<file path="src/rtl/pipe_stall_if.sv">
// pipe_stall_if: ID/EX hazard inputs and interlock outputs between pipeline and pipe_stall_ctrl
interface pipe_stall_if;
  logic [4:0] rs_id;
  logic [4:0] rt_id;
  logic       uses_rs_id;
  logic       uses_rt_id;
  logic [4:0] dst_ex;
  logic       memread_ex;
  logic       regwrite_ex;
  logic       branch_taken_ex;
  logic       md_start_ex;
  logic       md_uses_hilo_id;
  logic       stall_if;
  logic       stall_id;
  logic       bubble_ex;
  logic       flush_id;
  logic       md_busy;
  logic       md_done;
  modport master (
    output rs_id, rt_id, uses_rs_id, uses_rt_id, dst_ex, memread_ex, regwrite_ex,
           branch_taken_ex, md_start_ex, md_uses_hilo_id,
    input  stall_if, stall_id, bubble_ex, flush_id, md_busy, md_done
  );
  modport slave (
    input  rs_id, rt_id, uses_rs_id, uses_rt_id, dst_ex, memread_ex, regwrite_ex,
           branch_taken_ex, md_start_ex, md_uses_hilo_id,
    output stall_if, stall_id, bubble_ex, flush_id, md_busy, md_done
  );
endinterface

</file>
<file path="src/rtl/pipe_stall_ctrl.sv">
// pipe_stall_ctrl: load-use / HI-LO interlock and branch flush; mul/div busy FSM built only with MULDIV_INTERLOCK_EN
module pipe_stall_ctrl #(
  parameter int MD_LATENCY = 32
) (
  input logic          clk,
  input logic          rst,
  pipe_stall_if.slave  p
);
  logic lu, md_hz, stl;
  assign lu = p.memread_ex & p.regwrite_ex & (p.dst_ex != 5'd0) &
              ((p.uses_rs_id & (p.rs_id == p.dst_ex)) | (p.uses_rt_id & (p.rt_id == p.dst_ex)));
`ifdef MULDIV_INTERLOCK_EN
  localparam int CW = $clog2(MD_LATENCY);
  typedef enum logic {IDLE, BUSY} state_t;
  state_t        state;
  logic [CW-1:0] cnt;
  always_ff @(posedge clk or posedge rst)
    if (rst) begin
      state     <= IDLE;
      cnt       <= '0;
      p.md_busy <= 1'b0;
      p.md_done <= 1'b0;
    end else if (state == IDLE) begin
      p.md_done <= 1'b0;
      if (p.md_start_ex) begin
        state     <= BUSY;
        cnt       <= CW'(MD_LATENCY - 1);
        p.md_busy <= 1'b1;
      end
    end else if (cnt == '0) begin
      state     <= IDLE;
      p.md_busy <= 1'b0;
      p.md_done <= 1'b0;
    end else begin
      cnt       <= cnt - 1'b1;
      p.md_done <= (cnt == CW'(1));
    end
  // a mult/div in ID stalls while busy, so a start here means the pipeline is broken
  assert property (@(posedge clk) disable iff (rst) !(p.md_start_ex && state == BUSY))
    else $error("md_start_ex while multiply/divide busy");
  assign md_hz = p.md_busy & p.md_uses_hilo_id;
`else
  logic unused_md;
  assign unused_md = p.md_start_ex ^ p.md_uses_hilo_id ^ clk ^ rst;
  assign p.md_busy = 1'b0;
  assign p.md_done = 1'b0;
  assign md_hz     = 1'b0;
`endif
  assign stl         = lu | md_hz;
  assign p.flush_id  = p.branch_taken_ex;
  assign p.bubble_ex = stl | p.branch_taken_ex;
  assign p.stall_if  = stl & ~p.branch_taken_ex;
  assign p.stall_id  = stl & ~p.branch_taken_ex;
endmodule

</file>
<file path="src/flat_wrapper.sv">
// flat-port wrapper written by rule: the top's interface ports become plain ports
module pipe_stall_ctrl_flat 
#(
  parameter int MD_LATENCY = 32
)
  (clk, rst, p_rs_id, p_rt_id, p_uses_rs_id, p_uses_rt_id, p_dst_ex, p_memread_ex, p_regwrite_ex, p_branch_taken_ex, p_md_start_ex, p_md_uses_hilo_id, p_stall_if, p_stall_id, p_bubble_ex, p_flush_id, p_md_busy, p_md_done);
  pipe_stall_if p_i ();
  input logic clk;
  input logic rst;
  input wire logic [$bits(p_i.rs_id)-1:0] p_rs_id;
  input wire logic [$bits(p_i.rt_id)-1:0] p_rt_id;
  input wire logic [$bits(p_i.uses_rs_id)-1:0] p_uses_rs_id;
  input wire logic [$bits(p_i.uses_rt_id)-1:0] p_uses_rt_id;
  input wire logic [$bits(p_i.dst_ex)-1:0] p_dst_ex;
  input wire logic [$bits(p_i.memread_ex)-1:0] p_memread_ex;
  input wire logic [$bits(p_i.regwrite_ex)-1:0] p_regwrite_ex;
  input wire logic [$bits(p_i.branch_taken_ex)-1:0] p_branch_taken_ex;
  input wire logic [$bits(p_i.md_start_ex)-1:0] p_md_start_ex;
  input wire logic [$bits(p_i.md_uses_hilo_id)-1:0] p_md_uses_hilo_id;
  output wire logic [$bits(p_i.stall_if)-1:0] p_stall_if;
  output wire logic [$bits(p_i.stall_id)-1:0] p_stall_id;
  output wire logic [$bits(p_i.bubble_ex)-1:0] p_bubble_ex;
  output wire logic [$bits(p_i.flush_id)-1:0] p_flush_id;
  output wire logic [$bits(p_i.md_busy)-1:0] p_md_busy;
  output wire logic [$bits(p_i.md_done)-1:0] p_md_done;
  assign p_i.rs_id = p_rs_id;
  assign p_i.rt_id = p_rt_id;
  assign p_i.uses_rs_id = p_uses_rs_id;
  assign p_i.uses_rt_id = p_uses_rt_id;
  assign p_i.dst_ex = p_dst_ex;
  assign p_i.memread_ex = p_memread_ex;
  assign p_i.regwrite_ex = p_regwrite_ex;
  assign p_i.branch_taken_ex = p_branch_taken_ex;
  assign p_i.md_start_ex = p_md_start_ex;
  assign p_i.md_uses_hilo_id = p_md_uses_hilo_id;
  assign p_stall_if = p_i.stall_if;
  assign p_stall_id = p_i.stall_id;
  assign p_bubble_ex = p_i.bubble_ex;
  assign p_flush_id = p_i.flush_id;
  assign p_md_busy = p_i.md_busy;
  assign p_md_done = p_i.md_done;
  pipe_stall_ctrl #(.MD_LATENCY(MD_LATENCY)) u_core (.clk(clk), .rst(rst), .p(p_i));
endmodule
</file>
<file path="config.mk">
export PLATFORM = ihp-sg13g2
export DESIGN_NAME = pipe_stall_ctrl_flat
export DESIGN_NICKNAME = d
export VERILOG_FILES = /design/src/rtl/pipe_stall_if.sv /design/src/rtl/pipe_stall_ctrl.sv /design/src/flat_wrapper.sv
export SDC_FILE = /design/constraint.sdc
export NUM_CORES = 1
export LEC_CHECK = 0
export ABC_AREA = 1
export BUFFER_PORTS_ARGS = -buffer_cell sg13g2_buf_1
export CORE_AREA = 20 20 83 86
export DETAILED_ROUTE_END_ITERATION = 6
export DIE_AREA = 0 0 103 106
export PLACE_DENSITY_LB_ADDON = 0.05
export SLEW_MARGIN = 20
export SYNTH_ARGS = -nofsm -noshare
export SYNTH_HDL_FRONTEND = slang
export SYNTH_SLANG_ARGS = --single-unit
export TNS_END_PERCENT = 10
</file>
<file path="constraint.sdc">
create_clock -name vclk -period 0.9
set_clock_uncertainty 0.1 [all_clocks]
set_input_delay 0.045 -clock vclk [all_inputs]
set_output_delay 0.045 -clock vclk [all_outputs]
set_load 0.01 [all_outputs]
</file>
==> results.json, run 1 <==
{
  "grtUsageTotal": 0.0177,
  "place_area_um2": 539,
  "slew_headroom": 0.955,
  "wirelength_mm": 1.40,
  "rows": 16,
  "endpoint_kind": "primary output",
  "drv_slew": 0,
  "fin_area_um2": 557,
  "fin_ws_ns": 0.0715,
  "period_needed_ns": 0.829,
  "wl_per_cell_um": 20.6,
  "synthDistinctLibCells": 15,
  "grt_busiest_layer": "Metal2",
  "largestPowerGroup": "combinational cells",
  "antenna_found_initial": 0,
  "grt_max_degree": 5,
  "path_class": "in2out",
  "ff_latch_area_um2": 0,
  "power_frac_seq": 0,
  "use_metal4": 0,
  "pwr-share-comb": 0.997,
  "ir_worst_vdd_v": 0.000982,
  "comb-power_uw": 74.0,
  "core_area_mm2": 0.00377,
  "period_share": 0.921,
  "post-cts-setup-buffers": 0,
  "io_buffer_count": 24,
  "fin_cells": 68,
  "n_clock_buffer": 0,
  "post-route-drc-count": 0,
  "grt_pass1_vias": 318,
  "start_util": 0.102,
  "drive_gt1_frac": 0.118,
  "p_seq_uw": 0,
  "firstDrtPassIters": 2,
  "num-fill-cells": 307,
  "yosysTopAreaCell": "nand2_1",
  "synth_area_leaders": "nand2_1, nor2_1, xnor2_1",
  "p_switching_uw": 38.1,
  "syn_avg_cell_area_um2": 8.22,
  "yosysSeqAreaShare": 0,
  "maxCapViolations": 0,
  "tightest_slew_ns": 0.113,
  "intPower_uw": 35.9,
  "drv_fanout": 0,
  "dr_total_vias": 266,
  "critPathLaunchType": "input pin",
  "grt_overflow": 0,
  "timing.hold.ws_ns": 0.134,
  "status": "finished clean",
  "n_antenna_cell": 0,
  "grt_setup_unrepaired": "false",
  "gr-usage-metal2": 0.0487,
  "grt_pass1_wl_mm": 2.14,
  "p_sw_frac": 0.513,
  "holdBufCountCts": 0,
  "dp_cells": 68,
  "fp.dieH_um": 106,
  "yosysWarnings": 0,
  "power.density_mw_per_mm2": 133,
  "gp_congestion": 0.509,
  "critPathMaxFanout": 4,
  "final_util": 0.148,
  "pre_cts_slack_ns": -0.00164,
  "finalSetupViolCount": 0,
  "ant_nets": 0,
  "io_pins": 30,
  "dieArea_mm2": 0.0109,
  "die_w_um": 103,
  "dr.first_iter.drc_count": 5,
  "num-nets-final": 94,
  "metal3_usage": 0.0257,
  "p_leak_uw": 0.198,
  "routed_via_density": 3.91,
  "n_tap_cell": 0,
  "area_growth_pct": 44.1,
  "design.seq.count": 0,
  "hp-class": "in2out",
  "syn-cell-area_um2": 386,
  "synthCells": 47,
  "finalHoldViolCount": 0,
  "arrival_ns": 0.68,
  "clock.fmax_ghz": 1.21,
  "cp.required_ns": 0.75,
  "synth_top_area_frac": 0.319
}
## final cells by class
type | instances | area [um2] | share of cell area
inverters | 7 | 39.9 | 0.0717
multi-input cells | 35 | 321 | 0.577
tie cells | 2 | 14.5 | 0.0261
repair buffers | 24 | 181 | 0.326
## path summary, 6_finish.rpt
path,slack [ns],to,from,depth (start not counted)
setup / recovery,0.07,p_stall_id,p_dst_ex[2],9
hold / removal,0.13,p_flush_id,p_branch_taken_ex,2
## synth_stat cells, types with 2 or more instances
library cell	number
nand2_1	17
inv_1	6
nor2_1	6
buf_1	4
xnor2_1	3
xor2_1	2
## power by group through the flow
stage                     registers, uW  clock network (uW)  logic (uW)
after global placement                0                   0        73.7
after CTS                             0                   0        74.0
after floorplan                       0                   0        39.8
after global routing                  0                   0        85.6
after detailed placement              0                   0        73.3
## layout by cell type (no fill, tap or decap)
cell type  netlist  layout
nand2_1         17      17
nor2_1           6       6
buf_1            4      20
xnor2_1          3       3
inv_1            6       6
nand3_1          1       1
o21ai_1          1       1
nor2b_2          1       1
a21oi_1          1       1
nand2_2          1       1
inv_2            1       1
nand2b_1         1       1
tielo            1       2
nor4_2           0       1
buf_2            0       4
xor2_1           2       2
## kinds of logic (layout without fill, tap and decap cells)
family                    count (synthesis)  after routing  share of synthesized area
xor gates and xnor gates                  5              5                      0.188
and+or+nand+nor                          28             28                      0.568
other                                     1              2                     0.0188
AOI/OAI and AO/OA                         2              2                     0.0469
buffers and inverters                    11             31                      0.178
## per-layer routing
| layer | part of all wire | up-vias | routed length [um] |
|---|---|---|---|
| Metal1 | - | 174 | - |
| Metal2 | 0.57 | 92 | 796 |
| Metal3 | 0.43 | 0 | 604 |
| Metal4 | 0 | 0 | 0 |
| Metal5 | 0 | - | 0 |
## critical path: stages
cell and delay, ns:
buf_2 0.09, xnor2_1 0.10, nand2_1 0.07, nor2_1 0.06, nand2_1 0.06, nand2_1 0.05
nand2_2 0.06, nor2b_2 0.06, buf_2 0.09
## metrics by stage
step / power [uW] / setup TNS [ns]
5_1_grt: 85.6 / 0
3_5_place_dp: 73.3 / -0.00164
3_3_place_gp: 73.7 / -0.00197
2_1_floorplan: 39.8 / 0
6_report: 74.2 / 0
4_1_cts: 74.0 / 0
## what timing repair did
item / CTS / global route
pin swaps: 0 / 0
hold endpoints to repair: 0 / 0
gates resized for setup: 1 / 4
setup endpoints to repair: 1 / 3
No activity file was read; power rests on OpenSTA's default activity.
==> run 2: changes to the inputs <==
Settings changed: SETUP_SLACK_MARGIN from default to 0.2.
==> run 2 against run 1 <==
Compared with the run above: via count grew 3.4%; first-iteration DRC count rose by 60%; utilization rose by 4.9 points; global-route usage unchanged; worst setup slack improved by 0.055 ns; combinational power is 51% higher; critical endpoint unchanged.
==> results.json, run 2 (synthesis results as in run 1) <==
{
  "routed_via_density": 4.04,
  "period_needed_ns": 0.774,
  "finalHoldViolCount": 0,
  "power.density_mw_per_mm2": 151,
  "comb-power_uw": 112,
  "start_util": 0.102,
  "place_area_um2": 539,
  "p_leak_uw": 0.194,
  "design.seq.count": 0,
  "io_buffer_count": 24,
  "holdBufCountCts": 0,
  "hp-start": "p_branch_taken_ex",
  "drive_gt1_frac": 0.294,
  "n_antenna_cell": 0,
  "period_share": 0.860,
  "endpoint_kind": "primary output",
  "min_delay_worst_endpoint": "p_flush_id",
  "largestPowerGroup": "combinational cells",
  "power_frac_seq": 0,
  "grt_overflow": 0,
  "worstPathCellList": "buf_16 > xnor2_1 > nand2_1 > nor2_1 > nand2_1 > nand2_1 > nand2_2 > nor2b_2 > buf_2",
  "rows": 16,
  "dr_total_vias": 275,
  "p_seq_uw": 0,
  "p_sw_frac": 0.365,
  "tightest_slew_ns": 0.112,
  "p_switching_uw": 40.8,
  "critPathTopFamily": "simple AND/OR/NAND/NOR gates",
  "n_clock_buffer": 0,
  "final_cell_mix": "nand2_1, buf_1, nor2_1, inv_1, buf_2",
  "maxCapViolations": 0,
  "gp_congestion": 0.509,
  "p_total_uw": 112,
  "num-fill-cells": 290,
  "grtUsageTotal": 0.0177,
  "dieArea_mm2": 0.0109,
  "critPathBufInv": 2,
  "timing.hold.ws_ns": 0.134,
  "post-cts-setup-buffers": 0,
  "pwr-share-comb": 0.998,
  "grt_pass1_wl_mm": 2.14,
  "hp-class": "in2out",
  "slew_headroom": 0.955,
  "crit_path_frequent_cell": "nand2_1",
  "critPathLaunch": "p_dst_ex[4]",
  "critPathMaxFanout": 4,
  "finalSetupViolCount": 0,
  "n_tap_cell": 0,
  "status": "finished clean",
  "antenna_found_initial": 0,
  "critPathLaunchType": "input pin",
  "ff_latch_area_um2": 0,
  "arrival_ns": 0.63,
  "critPathMaxStageDelay_ns": 0.09,
  "wirelength_mm": 1.44,
  "core_area_mm2": 0.00377,
  "intPower_uw": 70.8,
  "firstDrtPassIters": 2,
  "hold_depth": 2,
  "grt_setup_unrepaired": "true",
  "io_pins": 30,
  "grt_max_degree": 5,
  "dr.first_iter.drc_count": 8,
  "wl_per_cell_um": 21.1,
  "ir_worst_vdd_v": 0.000769,
  "fin_area_um2": 742,
  "drv_fanout": 0,
  "ant_nets": 0,
  "path_class": "in2out",
  "final_common_cell": "nand2_1",
  "num-nets-final": 94,
  "drv_slew": 0,
  "cp.required_ns": 0.75,
  "post-route-drc-count": 0,
  "die_w_um": 103,
  "grt_pass1_vias": 320,
  "area_growth_pct": 92.0,
  "fp.dieH_um": 106,
  "clock.fmax_ghz": 1.29,
  "cp_slowest_cell": "buf_2"
}
==> run 2: timing repair <==
action,CTS,global route
setup endpoints to repair,3,3
pin swaps,6,9
gates resized for setup,9,18
cloned,0,0
==> run 2: stage by stage <==
| stage | util | setup TNS, ns | instances | setup slack [ns] |
|---|---|---|---|---|
| 2_1_floorplan | - | 0 | 48 | 0.217 |
| 3_3_place_gp | 0.143 | -0.00197 | 68 | -0.00103 |
| 3_5_place_dp | 0.143 | -0.00164 | 68 | -0.00164 |
| 4_1_cts | 0.154 | 0 | 68 | 0.0866 |
| 5_1_grt | 0.197 | 0 | 68 | 0.0712 |
| 6_report | 0.197 | 0 | 68 | 0.126 |
==> run 2: how the worst max path moves through the flow <==
stage | endpoint | depth (start not counted)
after floorplan | p_stall_if | 8
after global placement | p_stall_if | 9
after detailed placement | p_stall_id | 9
after CTS | p_stall_id | 9
after global routing | p_stall_id | 9
final | p_stall_id | 9
==> run 2: area by class of cell <==
type / count / area (um2) / share of cell area
inverters: 7 / 45.4 / 0.0611
repair buffers: 24 / 347 / 0.467
multi-input cells: 35 / 336 / 0.452
tie cells: 2 / 14.5 / 0.0196
==> run 2: power groups by stage <==
stage	Clock [uW]	Sequential [uW]	Combinational (uW)
2_1_floorplan	0	0	39.8
3_3_place_gp	0	0	73.7
3_5_place_dp	0	0	73.3
4_1_cts	0	0	82.0
5_1_grt	0	0	123
==> run 2: metal layers <==
layer	wire length, um	global-route usage
Metal5	0	0
Metal4	0	0
Metal3	640	0.0260
Metal2	796	0.0483
==> run 3: changes to the inputs <==
Settings changed: CELL_PAD_IN_SITES_DETAIL_PLACEMENT from default to 1, CELL_PAD_IN_SITES_GLOBAL_PLACEMENT from default to 2.
==> run 3 against run 2 <==
Compared with the run above: global-route usage rose by 0.13 points; critical endpoint is now p_stall_if; critical path depth did not move; sequential share of layout area did not move; wire length rose by 5.1%; largest power group unchanged; flip-flop and latch count did not move.
==> results.json, run 3 (synthesis results as in run 1) <==
{
  "status": "finished clean",
  "post-route-drc-count": 0,
  "tightest_slew_ns": 0.170,
  "gp_congestion": 0.493,
  "drv_fanout": 0,
  "endpoint": "p_stall_if",
  "holdBufCountCts": 0,
  "power.density_mw_per_mm2": 152,
  "ff_latch_area_um2": 0,
  "final_common_cell": "buf_1",
  "wl_per_cell_um": 22.2,
  "p_switching_uw": 44.7,
  "cp.required_ns": 0.75,
  "maxCapViolations": 0,
  "dr.first_iter.drc_count": 5,
  "rows": 16,
  "core_area_mm2": 0.00377,
  "endpoint_kind": "primary output",
  "ir_worst_vdd_v": 0.000499,
  "fin_ws_ns": 0.125,
  "n_antenna_cell": 0,
  "ant_nets": 0,
  "comb-power_uw": 101,
  "grt_pass1_vias": 349,
  "finalHoldViolCount": 0,
  "finalSetupViolCount": 0,
  "drive_gt1_frac": 0.324,
  "slew_headroom": 0.932,
  "num-nets-final": 94,
  "p_seq_uw": 0,
  "wirelength_mm": 1.51,
  "p_leak_uw": 0.189,
  "io_pins": 30,
  "grt_setup_unrepaired": "true",
  "period_share": 0.861,
  "grt_pass1_wl_mm": 2.30,
  "p_sw_frac": 0.442,
  "pwr-share-comb": 0.998,
  "path_class": "in2out",
  "setup_tns_ns": 0,
  "power_frac_seq": 0,
  "io_buffer_count": 24,
  "grt_max_degree": 5,
  "period_needed_ns": 0.775,
  "grtUsageTotal": 0.0191,
  "critPathLaunch": "p_dst_ex[1]",
  "area_growth_pct": 72.3,
  "clock.fmax_ghz": 1.29,
  "post-cts-setup-buffers": 0,
  "die_w_um": 103,
  "dr_total_vias": 282,
  "intPower_uw": 56.3,
  "n_clock_buffer": 0,
  "dieArea_mm2": 0.0109,
  "routed_via_density": 4.15,
  "firstDrtPassIters": 2,
  "start_util": 0.102,
  "antenna_found_initial": 0,
  "design.seq.count": 0,
  "largestPowerGroup": "combinational cells",
  "critPathMaxFanout": 3,
  "grt_overflow": 0,
  "pre_cts_slack_ns": 0.0284,
  "arrival_ns": 0.63,
  "final_cell_mix": "buf_1, nand2_1, nand2_2",
  "drv_slew": 0,
  "n_tap_cell": 0,
  "dp_hpwl_mm": 1.39,
  "fp.dieH_um": 106,
  "critPathLaunchType": "input pin",
  "hp-class": "in2out",
  "hold_depth": 2
}
==> run 3: worst min-delay path by stage <==
stage	start	slack, ns	to
floorplan	p_branch_taken_ex	0.06	p_flush_id
global placement	p_branch_taken_ex	0.14	p_flush_id
detailed placement	p_branch_taken_ex	0.14	p_flush_id
CTS	p_branch_taken_ex	0.14	p_flush_id
global route	p_branch_taken_ex	0.15	p_flush_id
finish	p_branch_taken_ex	0.13	p_flush_id
==> run 3: power groups by stage <==
| stage | Combinational [uW] | Sequential, uW | Clock [uW] |
|---|---|---|---|
| 2_1_floorplan | 39.8 | 0 | 0 |
| 3_3_place_gp | 75.6 | 0 | 0 |
| 3_5_place_dp | 74.8 | 0 | 0 |
| 4_1_cts | 93.7 | 0 | 0 |
| 5_1_grt | 114 | 0 | 0 |
==> run 3: layer usage <==
layer   wire (um)  GRT usage
Metal5          0          0
Metal4          0          0
Metal3        707     0.0306
Metal2        803     0.0483
==> run 3: what timing repair did <==
| action | CTS | global route |
|---|---|---|
| gates resized for setup | 17 | 8 |
| pin swaps | 11 | 6 |
| setup endpoints to repair | 3 | 3 |
==> run 3: final cells by class <==
cell class	count	area, um2
tie	2	14.5
timing repair buffer	24	263
inverter	7	45.4
multi-input combinational	35	343
fill	316	3110
==> run 3: worst max-delay path, stage by stage <==
cell and delay (ns):
buf_8 0.06, xnor2_1 0.11, nand2_2 0.07, nor2_2 0.06
nand2_2 0.05, nand2_2 0.04, nand2_2 0.05, nor2b_2 0.06
buf_2 0.09
==> run 3: metrics by stage <==
stage          cell area (um2)   util  hold WS, ns  cells  power, uW
6_report                   666  0.176        0.134     68        101
2_1_floorplan              394      -       0.0569     48       39.8
3_3_place_gp               539  0.143        0.141     68       75.6
5_1_grt                    666  0.176        0.149     68        114
3_5_place_dp               539  0.143        0.141     68       74.8
4_1_cts                    628  0.166        0.141     68       93.7
